**src/rtl/es_pkg.sv**
```systemverilog
// Shared constants and helpers for the E/S port responder.
// Latency: n/a (declarations only).
// Backpressure: n/a.
package es_pkg;

   typedef logic [7:0] es_word_t;

   localparam logic [1:0] ES_STATUS_ID = 2'd3;
   localparam int         ES_FULL_LSB  = 1;
   localparam int         ES_OVF_LSB   = 5;
   localparam int         ES_NOUT      = 4;
   localparam int         ES_NIN       = 3;

   // Status word seen by the CPU on input port 3: ovf at [7:5], full at [3:1].
   function automatic es_word_t es_status(input logic [ES_NIN-1:0] ovf,
                                          input logic [ES_NIN-1:0] full);
      es_word_t w;
      w = '0;
      w[ES_OVF_LSB  +: ES_NIN] = ovf;
      w[ES_FULL_LSB +: ES_NIN] = full;
      return w;
   endfunction

endpackage

```
**src/rtl/es_inport.sv**
```systemverilog
// One buffered input port: capture register plus full and sticky overrun flags.
// Latency: captured word and flags visible one cycle after stb.
// Backpressure: none; a capture into a full, unread port overwrites and sets ovf.
module es_inport
   import es_pkg::*;
#(
   parameter int DW = 8
) (
   input  logic          clk,
   input  logic          reset,
   input  logic          stb,
   input  logic [DW-1:0] din,
   input  logic          rd,
   input  logic          clr_ovf,
   output logic [DW-1:0] dout,
   output logic          full,
   output logic          ovf
);

   logic [DW-1:0] data_q, data_d;
   logic          full_q, full_d;
   logic          ovf_q,  ovf_d;

   // Next state: capture beats read for full; overrun set beats status-read clear.
   always_comb begin
      data_d = data_q;
      full_d = full_q;
      ovf_d  = ovf_q;
      if (rd)      full_d = 1'b0;
      if (clr_ovf) ovf_d  = 1'b0;
      if (stb) begin
         data_d = din;
         full_d = 1'b1;
         // A word arriving in the same cycle the CPU drains the old one is no loss.
         if (full_q && !rd) ovf_d = 1'b1;
      end
   end

   // State register with synchronous reset.
   always_ff @(posedge clk) begin
      if (reset) begin
         data_q <= '0;
         full_q <= 1'b0;
         ovf_q  <= 1'b0;
      end else begin
         data_q <= data_d;
         full_q <= full_d;
         ovf_q  <= ovf_d;
      end
   end

   assign dout = data_q;
   assign full = full_q;
   assign ovf  = ovf_q;

endmodule

```
**src/rtl/es_ports.sv**
```systemverilog
// CPU-facing E/S responder: four latched output ports, three buffered input ports, status on port 3.
// Latency: output write 1 cycle; data_in is combinational (0 cycles).
// Backpressure: none; peripherals poll in_full or accept overwrite.
module es_ports
   import es_pkg::*;
#(
   parameter int DW = 8
) (
   input  logic                 clk,
   input  logic                 reset,
   input  logic                 we_out,
   input  logic                 s_out,
   input  logic [1:0]           id_out,
   input  logic [DW-1:0]        data_reg,
   input  logic [DW-1:0]        data_mem,
   input  logic                 rd_in,
   input  logic [1:0]           id_in,
   output logic [DW-1:0]        data_in,
   output logic [ES_NOUT*DW-1:0] out_ports,
   output logic [ES_NOUT-1:0]   out_stb,
   input  logic [ES_NIN*DW-1:0] in_ports,
   input  logic [ES_NIN-1:0]    in_stb,
   output logic [ES_NIN-1:0]    in_full,
   output logic [ES_NIN-1:0]    in_ovf
);

   logic [DW-1:0] wr_dat;
   logic [DW-1:0] cap [ES_NIN];
   logic          clr_ovf;

   assign wr_dat  = s_out ? data_mem : data_reg;
   assign clr_ovf = rd_in && (id_in == ES_STATUS_ID);

   for (genvar k = 0; k < ES_NOUT; k++) begin : g_out
      logic [DW-1:0] port_q, port_d;
      logic          stb_q, stb_d;
      logic          hit;

      assign hit = we_out && (id_out == 2'(k));

      // Load the selected port; the strobe is just the registered hit.
      always_comb begin
         port_d = port_q;
         stb_d  = hit;
         if (hit) port_d = wr_dat;
      end

      // Output port register and its update strobe.
      always_ff @(posedge clk) begin
         if (reset) begin
            port_q <= '0;
            stb_q  <= 1'b0;
         end else begin
            port_q <= port_d;
            stb_q  <= stb_d;
         end
      end

      assign out_ports[k*DW +: DW] = port_q;
      assign out_stb[k]            = stb_q;
   end

   for (genvar k = 0; k < ES_NIN; k++) begin : g_in
      es_inport #(.DW(DW)) u_inport (
         .clk     (clk),
         .reset   (reset),
         .stb     (in_stb[k]),
         .din     (in_ports[k*DW +: DW]),
         .rd      (rd_in && (id_in == 2'(k))),
         .clr_ovf (clr_ovf),
         .dout    (cap[k]),
         .full    (in_full[k]),
         .ovf     (in_ovf[k])
      );
   end

   // Read mux: capture register for ports 0..2, status word otherwise; independent of rd_in.
   always_comb begin
      data_in = es_status(in_ovf, in_full);
      for (int k = 0; k < ES_NIN; k++) begin
         if (id_in == 2'(k)) data_in = cap[k];
      end
   end

endmodule

```
**config.mk**
```make
export PLATFORM = ihp-sg13g2
export DESIGN_NAME = es_ports
export DESIGN_NICKNAME = d
export VERILOG_FILES = /design/src/rtl/es_pkg.sv /design/src/rtl/es_inport.sv /design/src/rtl/es_ports.sv
export SDC_FILE = /design/constraint.sdc
export NUM_CORES = 1
export LEC_CHECK = 0
export ABC_AREA = 1
export BUFFER_PORTS_ARGS = -buffer_cell sg13g2_buf_2
export CORE_MARGIN = 18
export CORE_UTILIZATION = 45
export CTS_CLUSTER_DIAMETER = 30
export DETAILED_ROUTE_END_ITERATION = 10
export PLACE_DENSITY = 0.71
export SLEW_MARGIN = 40
export SYNTH_ARGS = -nofsm -noshare
export SYNTH_HDL_FRONTEND = slang
export SYNTH_SLANG_ARGS = --single-unit
```
**constraint.sdc**
```tcl
create_clock -name clk -period 0.8 [get_ports clk]
set_input_delay 0.08 -clock clk [delete_from_list [all_inputs] [get_ports clk]]
set_output_delay 0.08 -clock clk [all_outputs]
set_load 0.02 [all_outputs]
```
==> flow_summary.html, run 1 <==
<table>
<tr><th>Metric</th><th>Value</th></tr>
<tr><th colspan="2">Critical path</th></tr>
<tr><td>Type of element capturing the critical path</td><td>primary output</td></tr>
<tr><td>Path depth of the worst reg2reg path</td><td>4</td></tr>
<tr><td>Cell-by-cell trace of the critical path</td><td>inv_2 -&gt; nor3_2 -&gt; nor2_2 -&gt; a21oi_1 -&gt; buf_2</td></tr>
<tr><td>Number of buffers and inverters on the critical path</td><td>2</td></tr>
<tr><td>Reg2reg setup slack</td><td>0.19 ns</td></tr>
<tr><td>Cell type group with the largest total delay on the critical path</td><td>flip-flops</td></tr>
<tr><td>Worst endpoint data arrival time</td><td>0.91 ns</td></tr>
<tr><td>Critical path's largest stage delay</td><td>0.18 ns</td></tr>
<tr><td>Required time of the worst setup path</td><td>0.72 ns</td></tr>
<tr><td>Kind of launch point of the worst setup path</td><td>register</td></tr>
<tr><td>R2R Path End</td><td>g_in[0].u_inport.ovf</td></tr>
<tr><td>Type of the worst setup path</td><td>reg2out</td></tr>
<tr><td>R2r startpoint</td><td>g_in[0].u_inport.ovf</td></tr>
<tr><td>Critical path peak fanout</td><td>2</td></tr>
<tr><td>Slowest library cell on the worst path</td><td>sg13g2_dfrbpq_1</td></tr>
<tr><th colspan="2">Run status</th></tr>
<tr><td>Violations in the final reports</td><td>fanout limit, setup timing</td></tr>
<tr><td>Outcome</td><td>finished, violations left</td></tr>
<tr><th colspan="2">Global routing</th></tr>
<tr><td>Gr ovfl total</td><td>0</td></tr>
<tr><td>Overall routing resource usage</td><td>8.26%</td></tr>
<tr><td>Maximum number of pins on one net before global-route repair</td><td>17</td></tr>
<tr><td>First-pass GRT wire length</td><td>21700 um</td></tr>
<tr><td>Initial antenna violation count</td><td>0</td></tr>
<tr><td>Number of global-route vias before repair</td><td>3284</td></tr>
<tr><th colspan="2">Die</th></tr>
<tr><td>Number of rows created at floorplan</td><td>30</td></tr>
<tr><td>Die area</td><td>0.0233 mm2</td></tr>
<tr><td>Core region area</td><td>0.0132 mm2</td></tr>
<tr><td>Die width</td><td>153 um</td></tr>
<tr><td>Die Span Y</td><td>153 um</td></tr>
<tr><td>Starting density of the core</td><td>46.5%</td></tr>
<tr><td>Ports placed on the boundary</td><td>102</td></tr>
<tr><td>Well tap count</td><td>0</td></tr>
<tr><th colspan="2">CTS</th></tr>
<tr><td>CTS Buffer Depth</td><td>2</td></tr>
<tr><td>Total CTS buffers</td><td>17</td></tr>
<tr><td>Clock sink count</td><td>66</td></tr>
<tr><td>Clock-pin slew reported for the worst setup and hold paths after clock tree synthesis</td><td>0.03 ns</td></tr>
<tr><td>CTS Root Buffer Type</td><td>sg13g2_buf_4</td></tr>
<tr><td>CTS HTree Levels</td><td>4</td></tr>
<tr><td>Clock latency of the later-clocked register in the worst-skew pair</td><td>0.33 ns</td></tr>
<tr><td>CTS tree</td><td>built</td></tr>
<tr><th colspan="2">Logic synthesis</th></tr>
<tr><td>Number of warnings reported in the yosys synthesis log</td><td>1</td></tr>
<tr><td>Part of the Yosys area used for sequential elements</td><td>52.8%</td></tr>
<tr><td>Synthesized area per cell</td><td>14.9 um2</td></tr>
<tr><td>Total of flip-flops plus latches after synthesis</td><td>66</td></tr>
<tr><td>Synth cell types</td><td>22</td></tr>
<tr><td>Number of cells produced by synthesis</td><td>412</td></tr>
<tr><td>Synthesized cell area</td><td>0.00612 mm2</td></tr>
<tr><th colspan="2">Drt</th></tr>
<tr><td>Routed vias</td><td>3207</td></tr>
<tr><td>Drt first pass iters</td><td>4</td></tr>
<tr><td>Mean number of vias per cell</td><td>4.89</td></tr>
<tr><td>DRC violation count after routing</td><td>0</td></tr>
<tr><td>Average routed wire per standard cell</td><td>21.2 um</td></tr>
<tr><td>Post-detailed-routing wire length</td><td>13900 um</td></tr>
<tr><td>Initial DRC Count</td><td>164</td></tr>
<tr><td>Antenna-violating nets left</td><td>0</td></tr>
<tr><th colspan="2">Cells and area</th></tr>
<tr><td>Fraction of layout cells with a size suffix above 1</td><td>29.9%</td></tr>
<tr><td>Core utilization of the finished layout</td><td>67.1%</td></tr>
<tr><td>Final design instance area without fill</td><td>0.00885 mm2</td></tr>
<tr><td>Antenna diode instance count</td><td>0</td></tr>
<tr><td>Leading cell type in the layout, fill and taps excluded</td><td>sg13g2_buf_2</td></tr>
<tr><td>Final cell count without fillers</td><td>656</td></tr>
<tr><td>Area added between synthesis and finish</td><td>44.5%</td></tr>
<tr><td>Highest-count cells in the layout ignoring fill and taps</td><td>sg13g2_buf_2, sg13g2_nor2_1, sg13g2_tiehi, sg13g2_nand2_1, sg13g2_dfrbpq_1</td></tr>
<tr><td>Number of nets in the layout</td><td>696</td></tr>
<tr><th colspan="2">Placed design</th></tr>
<tr><td>Final HPWL from detailed placement</td><td>10700 um</td></tr>
<tr><td>Post-placement worst setup slack</td><td>-0.000464 ns</td></tr>
<tr><td>Placement Cell Area</td><td>0.00750 mm2</td></tr>
<tr><td>Weighted congestion at the end of routability-driven global placement</td><td>0.500</td></tr>
<tr><td>Number of instances in the placed design</td><td>588</td></tr>
<tr><td>Count of input and output buffers</td><td>101</td></tr>
<tr><th colspan="2">STA</th></tr>
<tr><td>Total Neg Setup Slack</td><td>-0.960 ns</td></tr>
<tr><td>Final setup violation count</td><td>8</td></tr>
<tr><td>Final period util</td><td>123%</td></tr>
<tr><td>Worst Hold Margin</td><td>0.0328 ns</td></tr>
<tr><td>Number of max-fanout violations in the final report</td><td>1</td></tr>
<tr><td>RSZ-0062 raised after global routing</td><td>true</td></tr>
<tr><td>Final hold violation count</td><td>0</td></tr>
<tr><td>Worst relative slew slack</td><td>86.1%</td></tr>
<tr><td>Number of slew-limit violations in the final report</td><td>0</td></tr>
<tr><td>Clock period minus final worst setup slack</td><td>0.985 ns</td></tr>
<tr><td>Smallest setup slack after layout</td><td>-0.185 ns</td></tr>
<tr><td>Clock Skews</td><td>0.00194 ns</td></tr>
<tr><td>Peak clock frequency supported by timing</td><td>1020 MHz</td></tr>
<tr><td>Slew at the pin closest to its max-slew limit</td><td>0.348 ns</td></tr>
<tr><th colspan="2">Power</th></tr>
<tr><td>Sum of internal, switching and leakage power</td><td>8.22 mW</td></tr>
<tr><td>Worst ir drop on vdd</td><td>11.8 mV</td></tr>
<tr><td>Standby leakage power</td><td>333 nW</td></tr>
<tr><td>Cell Pwr Density</td><td>930 mW/mm2</td></tr>
<tr><th colspan="2">Min path</th></tr>
<tr><td>Classification of the worst-slack hold path</td><td>in2reg</td></tr>
<tr><td>Endpoint with the worst hold slack</td><td>g_in[1].u_inport.full</td></tr>
<tr><td>Worst Min Path Start</td><td>rd_in</td></tr>
<tr><td>Cell count of the worst hold path</td><td>4</td></tr>
<tr><th colspan="2">Job</th></tr>
<tr><td>Max_cap viols</td><td>0</td></tr>
</table>
[synthesized netlist by cell type]
cell type	n	area (um2)
sg13g2_a21oi_1	43	390
sg13g2_buf_1	12	87.1
sg13g2_buf_16	1	45.4
sg13g2_buf_2	10	90.7
sg13g2_buf_4	4	58.1
sg13g2_buf_8	5	118
sg13g2_dfrbpq_1	66	3230
sg13g2_inv_1	39	212
sg13g2_inv_2	1	7.26
sg13g2_inv_4	4	43.5
sg13g2_nand2_1	69	501
sg13g2_nand2_2	5	54.4
sg13g2_nand2b_1	20	181
sg13g2_nand2b_2	4	58.1
sg13g2_nand3_1	7	63.5
sg13g2_nand3b_1	1	12.7
sg13g2_nor2_1	76	552
sg13g2_nor2_2	3	32.7
sg13g2_nor2b_1	1	9.07
sg13g2_nor3_1	4	36.3
sg13g2_o21ai_1	36	327
sg13g2_tiehi	1	7.26
[power breakdown]
group	total (mW)	switching, mW	internal [mW]
combinational	0.960	0.501	0.459
sequential	4.75	0.0661	4.68
clock	2.51	0.957	1.56
[how the worst max path moves through the flow]
stage | start | to | slack [ns] | cells past startpoint
floorplan | id_in[1] | data_in[5] | 0.17 | 6
global placement | s_out | g_out[2].port_q[2] | 0.04 | 4
detailed placement | s_out | g_out[2].port_q[7] | -0.0005 | 6
CTS | g_in[0].u_inport.dout[1] | data_in[1] | -0.17 | 5
global route | g_in[0].u_inport.dout[1] | data_in[1] | -0.25 | 5
finish | g_in[0].u_inport.dout[1] | data_in[1] | -0.19 | 5
[what timing repair did]
action,CTS,global route
setup endpoints to repair,8,17
hold buffers,28,0
setup buffers,8,1
gates resized for setup,41,22
endpoints found under the hold margin,29,0
pin swaps,11,5
[sequential cells by signal (all words and copies together), names as in the netlist]
name	count
g_in.u_inport.dout	24
g_out.port_q	32
g_in.u_inport.full	3
g_out.stb_q	4
g_in.u_inport.ovf	3
[area by class of cell]
cell class	instances	area [um2]
tie cells	66	479
clock buffers	17	392
multi-input cells	269	2320
flip-flops and latches	66	3260
inverters	44	279
clock inverters	14	76.2
repair buffers	180	2040
fillers	670	4330
[per-layer routing]
metal	track usage, %	routed length, um	up-vias	part of all wire, %
Metal5	0	0	-	0
Metal4	0	449	0	3.2
Metal3	11.6	5430	77	39
Metal2	22.9	8030	1394	58
Metal1	-	-	1736	-
[worst register-to-register path, stage delays in order, from the launching register on]
cell	delay (ns)
sg13g2_dfrbpq_2	0.20
sg13g2_buf_8	0.08
sg13g2_buf_1	0.07
sg13g2_nand2_1	0.06
sg13g2_a21oi_1	0.07
[kinds of logic after synthesis]
family | share of synthesized area [%]
simple gates | 24.5
compound gates | 11.7
buf+inv | 10.8
flops | 52.8
other cells | 0.119
Power figures use the tool's default switching activity.
==> run 2: changes to the inputs <==
Settings changed: RECOVER_POWER set to 50.
==> flow_summary.html, run 2 (same netlist as run 1, synthesis figures left out) <==
<table>
<tr><th>Metric</th><th>Value</th></tr>
<tr><th colspan="2">STA</th></tr>
<tr><td>Final hold violation count</td><td>0</td></tr>
<tr><td>Clock period minus final worst setup slack</td><td>0.976 ns</td></tr>
<tr><td>Worst Hold Margin</td><td>0.0331 ns</td></tr>
<tr><td>Slew at the pin closest to its max-slew limit</td><td>0.321 ns</td></tr>
<tr><td>Smallest setup slack after layout</td><td>-0.176 ns</td></tr>
<tr><td>Worst relative slew slack</td><td>87.2%</td></tr>
<tr><td>Peak clock frequency supported by timing</td><td>1030 MHz</td></tr>
<tr><td>RSZ-0062 raised after global routing</td><td>true</td></tr>
<tr><td>Number of slew-limit violations in the final report</td><td>0</td></tr>
<tr><td>Final setup violation count</td><td>57</td></tr>
<tr><td>Number of max-fanout violations in the final report</td><td>1</td></tr>
<tr><td>Final period util</td><td>122%</td></tr>
<tr><td>Clock Skews</td><td>0.00194 ns</td></tr>
<tr><th colspan="2">Die</th></tr>
<tr><td>Number of rows created at floorplan</td><td>30</td></tr>
<tr><td>Die width</td><td>153 um</td></tr>
<tr><td>Ports placed on the boundary</td><td>102</td></tr>
<tr><td>Core region area</td><td>0.0132 mm2</td></tr>
<tr><td>Well tap count</td><td>0</td></tr>
<tr><td>Starting density of the core</td><td>46.5%</td></tr>
<tr><td>Die Span Y</td><td>153 um</td></tr>
<tr><td>Die area</td><td>0.0233 mm2</td></tr>
<tr><th colspan="2">Global routing</th></tr>
<tr><td>Maximum number of pins on one net before global-route repair</td><td>17</td></tr>
<tr><td>Initial antenna violation count</td><td>0</td></tr>
<tr><td>Number of global-route vias before repair</td><td>3284</td></tr>
<tr><td>Overall routing resource usage</td><td>8.26%</td></tr>
<tr><td>Gr ovfl total</td><td>0</td></tr>
<tr><td>First-pass GRT wire length</td><td>21700 um</td></tr>
<tr><th colspan="2">Power</th></tr>
<tr><td>Fraction of power spent switching nets</td><td>18.5%</td></tr>
<tr><td>Net Sw Power</td><td>1.52 mW</td></tr>
<tr><td>Cell Pwr Density</td><td>932 mW/mm2</td></tr>
<tr><td>Cell-internal power</td><td>6.69 mW</td></tr>
<tr><td>Worst ir drop on vdd</td><td>11.8 mV</td></tr>
<tr><td>Power share of the clock group</td><td>30.6%</td></tr>
<tr><td>Logic gate share of total power</td><td>11.6%</td></tr>
<tr><td>Sum of internal, switching and leakage power</td><td>8.22 mW</td></tr>
<tr><td>Standby leakage power</td><td>333 nW</td></tr>
<tr><td>Portion of total power attributed to sequential cells</td><td>57.8%</td></tr>
<tr><th colspan="2">Cells and area</th></tr>
<tr><td>Number of nets in the layout</td><td>696</td></tr>
<tr><td>Fraction of layout cells with a size suffix above 1</td><td>28.0%</td></tr>
<tr><td>Area added between synthesis and finish</td><td>44.1%</td></tr>
<tr><td>Fill cell total of the finished layout</td><td>677</td></tr>
<tr><td>Highest-count cells in the layout ignoring fill and taps</td><td>sg13g2_buf_2, sg13g2_nor2_1, sg13g2_tiehi, sg13g2_nand2_1, sg13g2_dfrbpq_1</td></tr>
<tr><td>Register name with the most flops</td><td>g_out.port_q</td></tr>
<tr><td>Flip-flop count of the largest register, all copies and words added</td><td>32</td></tr>
<tr><td>Leading cell type in the layout, fill and taps excluded</td><td>sg13g2_buf_2</td></tr>
<tr><td>Antenna diode instance count</td><td>0</td></tr>
<tr><td>Core utilization of the finished layout</td><td>67.0%</td></tr>
<tr><th colspan="2">CTS</th></tr>
<tr><td>CTS Root Buffer Type</td><td>sg13g2_buf_4</td></tr>
<tr><td>Clock-pin slew reported for the worst setup and hold paths after clock tree synthesis</td><td>0.03 ns</td></tr>
<tr><td>Clock sink count</td><td>66</td></tr>
<tr><td>Total CTS buffers</td><td>17</td></tr>
<tr><td>CTS Buffer Depth</td><td>2</td></tr>
<tr><td>CTS tree</td><td>built</td></tr>
<tr><td>CTS HTree Levels</td><td>4</td></tr>
<tr><td>Clock latency of the later-clocked register in the worst-skew pair</td><td>0.33 ns</td></tr>
<tr><th colspan="2">Job</th></tr>
<tr><td>Max_cap viols</td><td>0</td></tr>
<tr><th colspan="2">Drt</th></tr>
<tr><td>Initial DRC Count</td><td>174</td></tr>
<tr><td>Mean number of vias per cell</td><td>4.93</td></tr>
<tr><td>Antenna-violating nets left</td><td>0</td></tr>
<tr><td>Drt first pass iters</td><td>4</td></tr>
<tr><td>DRC violation count after routing</td><td>0</td></tr>
<tr><td>Average routed wire per standard cell</td><td>21.2 um</td></tr>
<tr><td>Post-detailed-routing wire length</td><td>13900 um</td></tr>
<tr><td>Routed vias</td><td>3233</td></tr>
<tr><th colspan="2">Run status</th></tr>
<tr><td>Violations in the final reports</td><td>fanout limit, setup timing</td></tr>
<tr><td>Outcome</td><td>finished, violations left</td></tr>
<tr><th colspan="2">Critical path</th></tr>
<tr><td>Required time of the worst setup path</td><td>0.72 ns</td></tr>
<tr><td>Reg2reg setup slack</td><td>0.19 ns</td></tr>
<tr><td>Worst Setup EP</td><td>data_in[1]</td></tr>
<tr><td>Type of the worst setup path</td><td>reg2out</td></tr>
<tr><td>Critical path peak fanout</td><td>2</td></tr>
<tr><td>Launch point of the critical path</td><td>g_in[0].u_inport.dout[1]</td></tr>
<tr><td>Worst endpoint data arrival time</td><td>0.90 ns</td></tr>
<tr><td>Type of element capturing the critical path</td><td>primary output</td></tr>
<tr><td>Path depth of the worst reg2reg path</td><td>4</td></tr>
<tr><td>Kind of launch point of the worst setup path</td><td>register</td></tr>
<tr><td>R2R Path End</td><td>g_in[0].u_inport.ovf</td></tr>
<tr><td>R2r startpoint</td><td>g_in[0].u_inport.ovf</td></tr>
<tr><th colspan="2">Placed design</th></tr>
<tr><td>Post-placement worst setup slack</td><td>-0.000464 ns</td></tr>
<tr><td>Final HPWL from detailed placement</td><td>10700 um</td></tr>
<tr><td>Count of input and output buffers</td><td>101</td></tr>
<tr><td>Weighted congestion at the end of routability-driven global placement</td><td>0.500</td></tr>
<tr><th colspan="2">Min path</th></tr>
<tr><td>Classification of the worst-slack hold path</td><td>in2reg</td></tr>
</table>
==> run 2: worst min path at each step <==
| stage | startpoint | end | slack (ns) | depth (start not counted) |
|---|---|---|---|---|
| after floorplan | in_ports[12] | g_in[1].u_inport.dout[4] | 0.18 | 2 |
| after global placement | in_ports[12] | g_in[1].u_inport.dout[4] | 0.24 | 3 |
| after detailed placement | in_ports[11] | g_in[1].u_inport.dout[3] | 0.25 | 3 |
| after CTS | rd_in | g_in[1].u_inport.full | 0.02 | 4 |
| after global routing | rd_in | g_in[1].u_inport.ovf | 0.02 | 4 |
| final | rd_in | g_in[1].u_inport.full | 0.03 | 4 |
==> run 2: critical path, stage by stage, from the launching register on <==
cell,delay (ns)
sg13g2_dfrbpq_1,0.18
sg13g2_inv_2,0.04
sg13g2_nor3_2,0.11
sg13g2_nor2_2,0.06
sg13g2_a21oi_1,0.07
sg13g2_buf_2,0.11
==> run 2: layout make-up <==
type	instances	area, um2	share of cell area [%]
clock inverter	14	76.2	0.864
inverter	44	274	3.11
clock buffer	17	392	4.44
sequential	66	3260	36.9
tie	66	479	5.43
multi-input combinational	269	2320	26.4
timing repair buffer	180	2020	22.9
==> run 2: metrics by stage <==
| stage | std cells | setup TNS, ns | instance area (um2) |
|---|---|---|---|
| final | 656 | -5.48 | 8820 |
| after CTS | 655 | -1.10 | 8660 |
| after detailed placement | 588 | -0.000464 | 7500 |
| after floorplan | 477 | 0 | 6590 |
| after global routing | 656 | -8.48 | 8820 |
| after global placement | 588 | 0 | 7500 |
==> run 2: power groups by stage <==
stage / Sequential (mW) / Clock, mW / Combinational [mW]
5_1_grt: 4.76 / 2.72 / 1.05
3_5_place_dp: 4.78 / 0 / 0.748
4_1_cts: 4.74 / 2.56 / 0.894
2_1_floorplan: 4.80 / 0 / 0.416
3_3_place_gp: 4.77 / 0 / 0.730
6_report: 4.75 / 2.51 / 0.954
==> run 2: routing by layer <==
layer	global-route usage, %	part of all wire (%)	vias up	routed length (um)
Metal1	-	-	1736	-
Metal2	22.9	58	1412	8050
Metal3	11.6	39	85	5430
Metal4	0	3.0	0	418
Metal5	0	0	-	0
==> run 2: timing repair <==
| action | 4_1_cts | 5_1_grt |
|---|---|---|
| setup buffers | 8 | 1 |
| hold endpoints to repair | 29 | 0 |
| cloned | 0 | 0 |
| resized for setup | 41 | 22 |
| pin swaps | 11 | 5 |
| hold buffers | 28 | 0 |
| endpoints found under the setup margin | 8 | 17 |
==> run 3: changes to the inputs <==
Settings changed: ABC_AREA 1 to unset, CTS_BUF_LIST set to sg13g2_buf_8, MAX_ROUTING_LAYER set to Metal4.
==> flow_summary.html, run 3 <==
<table>
<tr><th>Metric</th><th>Value</th></tr>
<tr><th colspan="2">Run status</th></tr>
<tr><td>Outcome</td><td>finished, violations left</td></tr>
<tr><td>Violations in the final reports</td><td>fanout limit, setup timing</td></tr>
<tr><th colspan="2">Placed design</th></tr>
<tr><td>Number of instances in the placed design</td><td>500</td></tr>
<tr><td>Weighted congestion at the end of routability-driven global placement</td><td>0.725</td></tr>
<tr><td>Final HPWL from detailed placement</td><td>9950 um</td></tr>
<tr><td>Post-placement worst setup slack</td><td>0.0263 ns</td></tr>
<tr><td>Count of input and output buffers</td><td>101</td></tr>
<tr><th colspan="2">Cells and area</th></tr>
<tr><td>Core utilization of the finished layout</td><td>60.8%</td></tr>
<tr><td>Highest-count cells in the layout ignoring fill and taps</td><td>sg13g2_buf_2, sg13g2_tiehi, sg13g2_dfrbpq_1, sg13g2_buf_1, sg13g2_a21oi_1</td></tr>
<tr><td>Register Area</td><td>0.00325 mm2</td></tr>
<tr><td>Register name with the most flops</td><td>g_out.port_q</td></tr>
<tr><td>Number of nets in the layout</td><td>578</td></tr>
<tr><td>Fraction of layout cells with a size suffix above 1</td><td>26.0%</td></tr>
<tr><td>Antenna diode instance count</td><td>0</td></tr>
<tr><td>Final cell count without fillers</td><td>538</td></tr>
<tr><td>Leading cell type in the layout, fill and taps excluded</td><td>sg13g2_buf_2</td></tr>
<tr><td>Fill cell total of the finished layout</td><td>684</td></tr>
<tr><td>Flip-flop count of the largest register, all copies and words added</td><td>32</td></tr>
<tr><td>Area added between synthesis and finish</td><td>33.4%</td></tr>
<tr><td>Multi-input gate area</td><td>0.00227 mm2</td></tr>
<tr><th colspan="2">Global routing</th></tr>
<tr><td>Overall routing resource usage</td><td>10.6%</td></tr>
<tr><td>Number of global-route vias before repair</td><td>2968</td></tr>
<tr><td>Maximum number of pins on one net before global-route repair</td><td>17</td></tr>
<tr><td>Initial antenna violation count</td><td>0</td></tr>
<tr><td>Gr ovfl total</td><td>0</td></tr>
<tr><td>First-pass GRT wire length</td><td>19000 um</td></tr>
<tr><th colspan="2">STA</th></tr>
<tr><td>Number of slew-limit violations in the final report</td><td>0</td></tr>
<tr><td>Total Neg Setup Slack</td><td>-0.173 ns</td></tr>
<tr><td>Slew at the pin closest to its max-slew limit</td><td>0.174 ns</td></tr>
<tr><td>Smallest setup slack after layout</td><td>-0.0883 ns</td></tr>
<tr><td>Clock Skews</td><td>0.00298 ns</td></tr>
<tr><td>Worst relative slew slack</td><td>93.0%</td></tr>
<tr><td>Number of max-fanout violations in the final report</td><td>1</td></tr>
<tr><td>Final hold violation count</td><td>0</td></tr>
<tr><td>Peak clock frequency supported by timing</td><td>1130 MHz</td></tr>
<tr><td>Final setup violation count</td><td>3</td></tr>
<tr><td>Clock period minus final worst setup slack</td><td>0.888 ns</td></tr>
<tr><td>RSZ-0062 raised after global routing</td><td>true</td></tr>
<tr><td>Final period util</td><td>111%</td></tr>
<tr><th colspan="2">Logic synthesis</th></tr>
<tr><td>Total of flip-flops plus latches after synthesis</td><td>66</td></tr>
<tr><td>Parity-gate share of the synthesized area counting xor and xnor cells</td><td>0%</td></tr>
<tr><td>Number of warnings reported in the yosys synthesis log</td><td>1</td></tr>
<tr><td>Cell with the most instances after synthesis</td><td>sg13g2_dfrbpq_1</td></tr>
<tr><td>Main combinational cell family by area after synthesis</td><td>simple AND/OR/NAND/NOR gates</td></tr>
<tr><td>Area share of and/or/nand/nor cells after synthesis</td><td>24.2%</td></tr>
<tr><td>Synth cell types</td><td>24</td></tr>
<tr><td>Synthesized area per cell</td><td>17.8 um2</td></tr>
<tr><td>Post-synthesis mux area share</td><td>6.35%</td></tr>
<tr><td>Part of the Yosys area used for sequential elements</td><td>54.9%</td></tr>
<tr><td>Number of cells produced by synthesis</td><td>330</td></tr>
<tr><td>Dominant cells by area after synthesis</td><td>sg13g2_dfrbpq_1, sg13g2_a21oi_1, sg13g2_nor2_1</td></tr>
<tr><td>Area share of the leading cell type in the synthesized netlist</td><td>54.9%</td></tr>
<tr><td>Share of the synthesized area in compound gates (AO/OA/AOI/OAI)</td><td>7.86%</td></tr>
<tr><td>Cell accounting for the most synthesized area</td><td>sg13g2_dfrbpq_1</td></tr>
<tr><td>Synthesized cell area</td><td>0.00589 mm2</td></tr>
<tr><td>Ys flop type</td><td>sg13g2_dfrbpq_1</td></tr>
<tr><td>Commonest cells in the synthesized netlist</td><td>sg13g2_dfrbpq_1, sg13g2_a21oi_1, sg13g2_nor2_1, sg13g2_nand2_1, sg13g2_nor3_1</td></tr>
<tr><th colspan="2">CTS</th></tr>
<tr><td>CTS HTree Levels</td><td>4</td></tr>
<tr><td>Clock latency of the later-clocked register in the worst-skew pair</td><td>0.22 ns</td></tr>
<tr><td>Clock sink count</td><td>66</td></tr>
<tr><td>Clock-pin slew reported for the worst setup and hold paths after clock tree synthesis</td><td>0.03 ns</td></tr>
<tr><td>Total CTS buffers</td><td>17</td></tr>
<tr><td>CTS tree</td><td>built</td></tr>
<tr><td>CTS Root Buffer Type</td><td>sg13g2_buf_8</td></tr>
<tr><td>Number of buffers added to fix hold violations after cts</td><td>0</td></tr>
<tr><td>CTS Buffer Depth</td><td>2</td></tr>
<tr><th colspan="2">Critical path</th></tr>
<tr><td>Worst endpoint data arrival time</td><td>0.81 ns</td></tr>
<tr><td>Cell type group with the largest total delay on the critical path</td><td>flip-flops</td></tr>
<tr><td>Cell-by-cell trace of the critical path</td><td>nor2b_2 -&gt; a21oi_2 -&gt; o21ai_1 -&gt; buf_2</td></tr>
<tr><td>Type of element capturing the critical path</td><td>primary output</td></tr>
<tr><td>Required time of the worst setup path</td><td>0.72 ns</td></tr>
<tr><td>Slowest library cell on the worst path</td><td>sg13g2_dfrbpq_2</td></tr>
<tr><td>Number of buffers and inverters on the critical path</td><td>1</td></tr>
<tr><td>Critical path's largest stage delay</td><td>0.20 ns</td></tr>
<tr><td>Critical path peak fanout</td><td>2</td></tr>
<tr><td>Path depth of the worst reg2reg path</td><td>4</td></tr>
<tr><td>Type of the worst setup path</td><td>reg2out</td></tr>
<tr><td>Kind of launch point of the worst setup path</td><td>register</td></tr>
<tr><td>Number of cells on the critical path</td><td>4</td></tr>
<tr><th colspan="2">Power</th></tr>
<tr><td>Cell Pwr Density</td><td>1020 mW/mm2</td></tr>
<tr><td>Worst ir drop on vdd</td><td>14.1 mV</td></tr>
<tr><td>Standby leakage power</td><td>360 nW</td></tr>
<tr><th colspan="2">Die</th></tr>
<tr><td>Die width</td><td>150 um</td></tr>
<tr><td>Well tap count</td><td>0</td></tr>
<tr><td>Die area</td><td>0.0226 mm2</td></tr>
<tr><td>Core region area</td><td>0.0129 mm2</td></tr>
<tr><td>Starting density of the core</td><td>45.6%</td></tr>
<tr><td>Number of rows created at floorplan</td><td>30</td></tr>
<tr><td>Die Span Y</td><td>150 um</td></tr>
<tr><td>Ports placed on the boundary</td><td>102</td></tr>
<tr><th colspan="2">Drt</th></tr>
<tr><td>DRC violation count after routing</td><td>0</td></tr>
<tr><td>Average routed wire per standard cell</td><td>22.8 um</td></tr>
<tr><td>Drt first pass iters</td><td>4</td></tr>
<tr><td>Post-detailed-routing wire length</td><td>12300 um</td></tr>
<tr><td>Routed vias</td><td>2681</td></tr>
<tr><td>Initial DRC Count</td><td>124</td></tr>
<tr><td>Mean number of vias per cell</td><td>4.98</td></tr>
<tr><td>Antenna-violating nets left</td><td>0</td></tr>
<tr><th colspan="2">Job</th></tr>
<tr><td>Max_cap viols</td><td>0</td></tr>
<tr><th colspan="2">Min path</th></tr>
<tr><td>Classification of the worst-slack hold path</td><td>in2reg</td></tr>
<tr><td>Cell count of the worst hold path</td><td>3</td></tr>
</table>
-- run 3: logic make-up after synthesis --
family	count (synthesis)
compound gates	51
buf+inv	37
flops	66
mux	14
other cells	1
simple gates	161
-- run 3: power by group --
| group | total [mW] | internal, mW | switching (mW) |
|---|---|---|---|
| registers | 4.72 | 4.67 | 0.0576 |
| clock network | 2.54 | 1.59 | 0.946 |
| logic | 0.757 | 0.356 | 0.401 |
-- run 3: final cells by class --
class | count | area share (%)
Tie cell | 66 | 6.10
Clock buffer | 17 | 5.11
Clock inverter | 14 | 0.971
Inverter | 2 | 0.139
Sequential cell | 66 | 41.4
Multi-Input combinational cell | 226 | 28.9
Timing Repair Buffer | 147 | 17.3
-- run 3: final timing paths --
check	start	end	slack [ns]
max reg2reg	g_in[2].u_inport.full	g_in[2].u_inport.ovf	0.12
min	in_ports[23]	g_in[2].u_inport.dout[7]	0.03
max	g_in[0].u_inport.dout[0]	data_in[0]	-0.09
min reg2reg	g_out[2].port_q[5]	g_out[2].port_q[5]	0.30
-- run 3: what timing repair did --
item / 4_1_cts / 5_1_grt
pin swaps: 0 / 2
setup buffers: 2 / 5
setup endpoints to repair: 8 / 8
resized for setup: 10 / 8
cloned: 0 / 0
-- run 3: tightest hold or removal path: stages --
cell	delay (ns)
sg13g2_buf_2	0.06
sg13g2_nand2_1	0.03
sg13g2_a21oi_1	0.05
-- run 3: metal layers --
metal | wire, um | GRT usage (%) | vias up
Metal5 | 0 | - | -
Metal1 | - | - | 1500
Metal2 | 6910 | 20.1 | 1171
Metal3 | 5300 | 11.6 | 10
Metal4 | 67 | 0 | 0
-- run 3: through the flow --
step / power, mW / hold slack (ns) / cell area (um2)
floorplan: 5.19 / 0.174 / 6360
global placement: 5.46 / 0.253 / 7240
detailed placement: 5.48 / 0.259 / 7240
CTS: 8.05 / 0.0234 / 7780
global route: 8.31 / 0.0233 / 7850
finish: 8.02 / 0.0319 / 7850
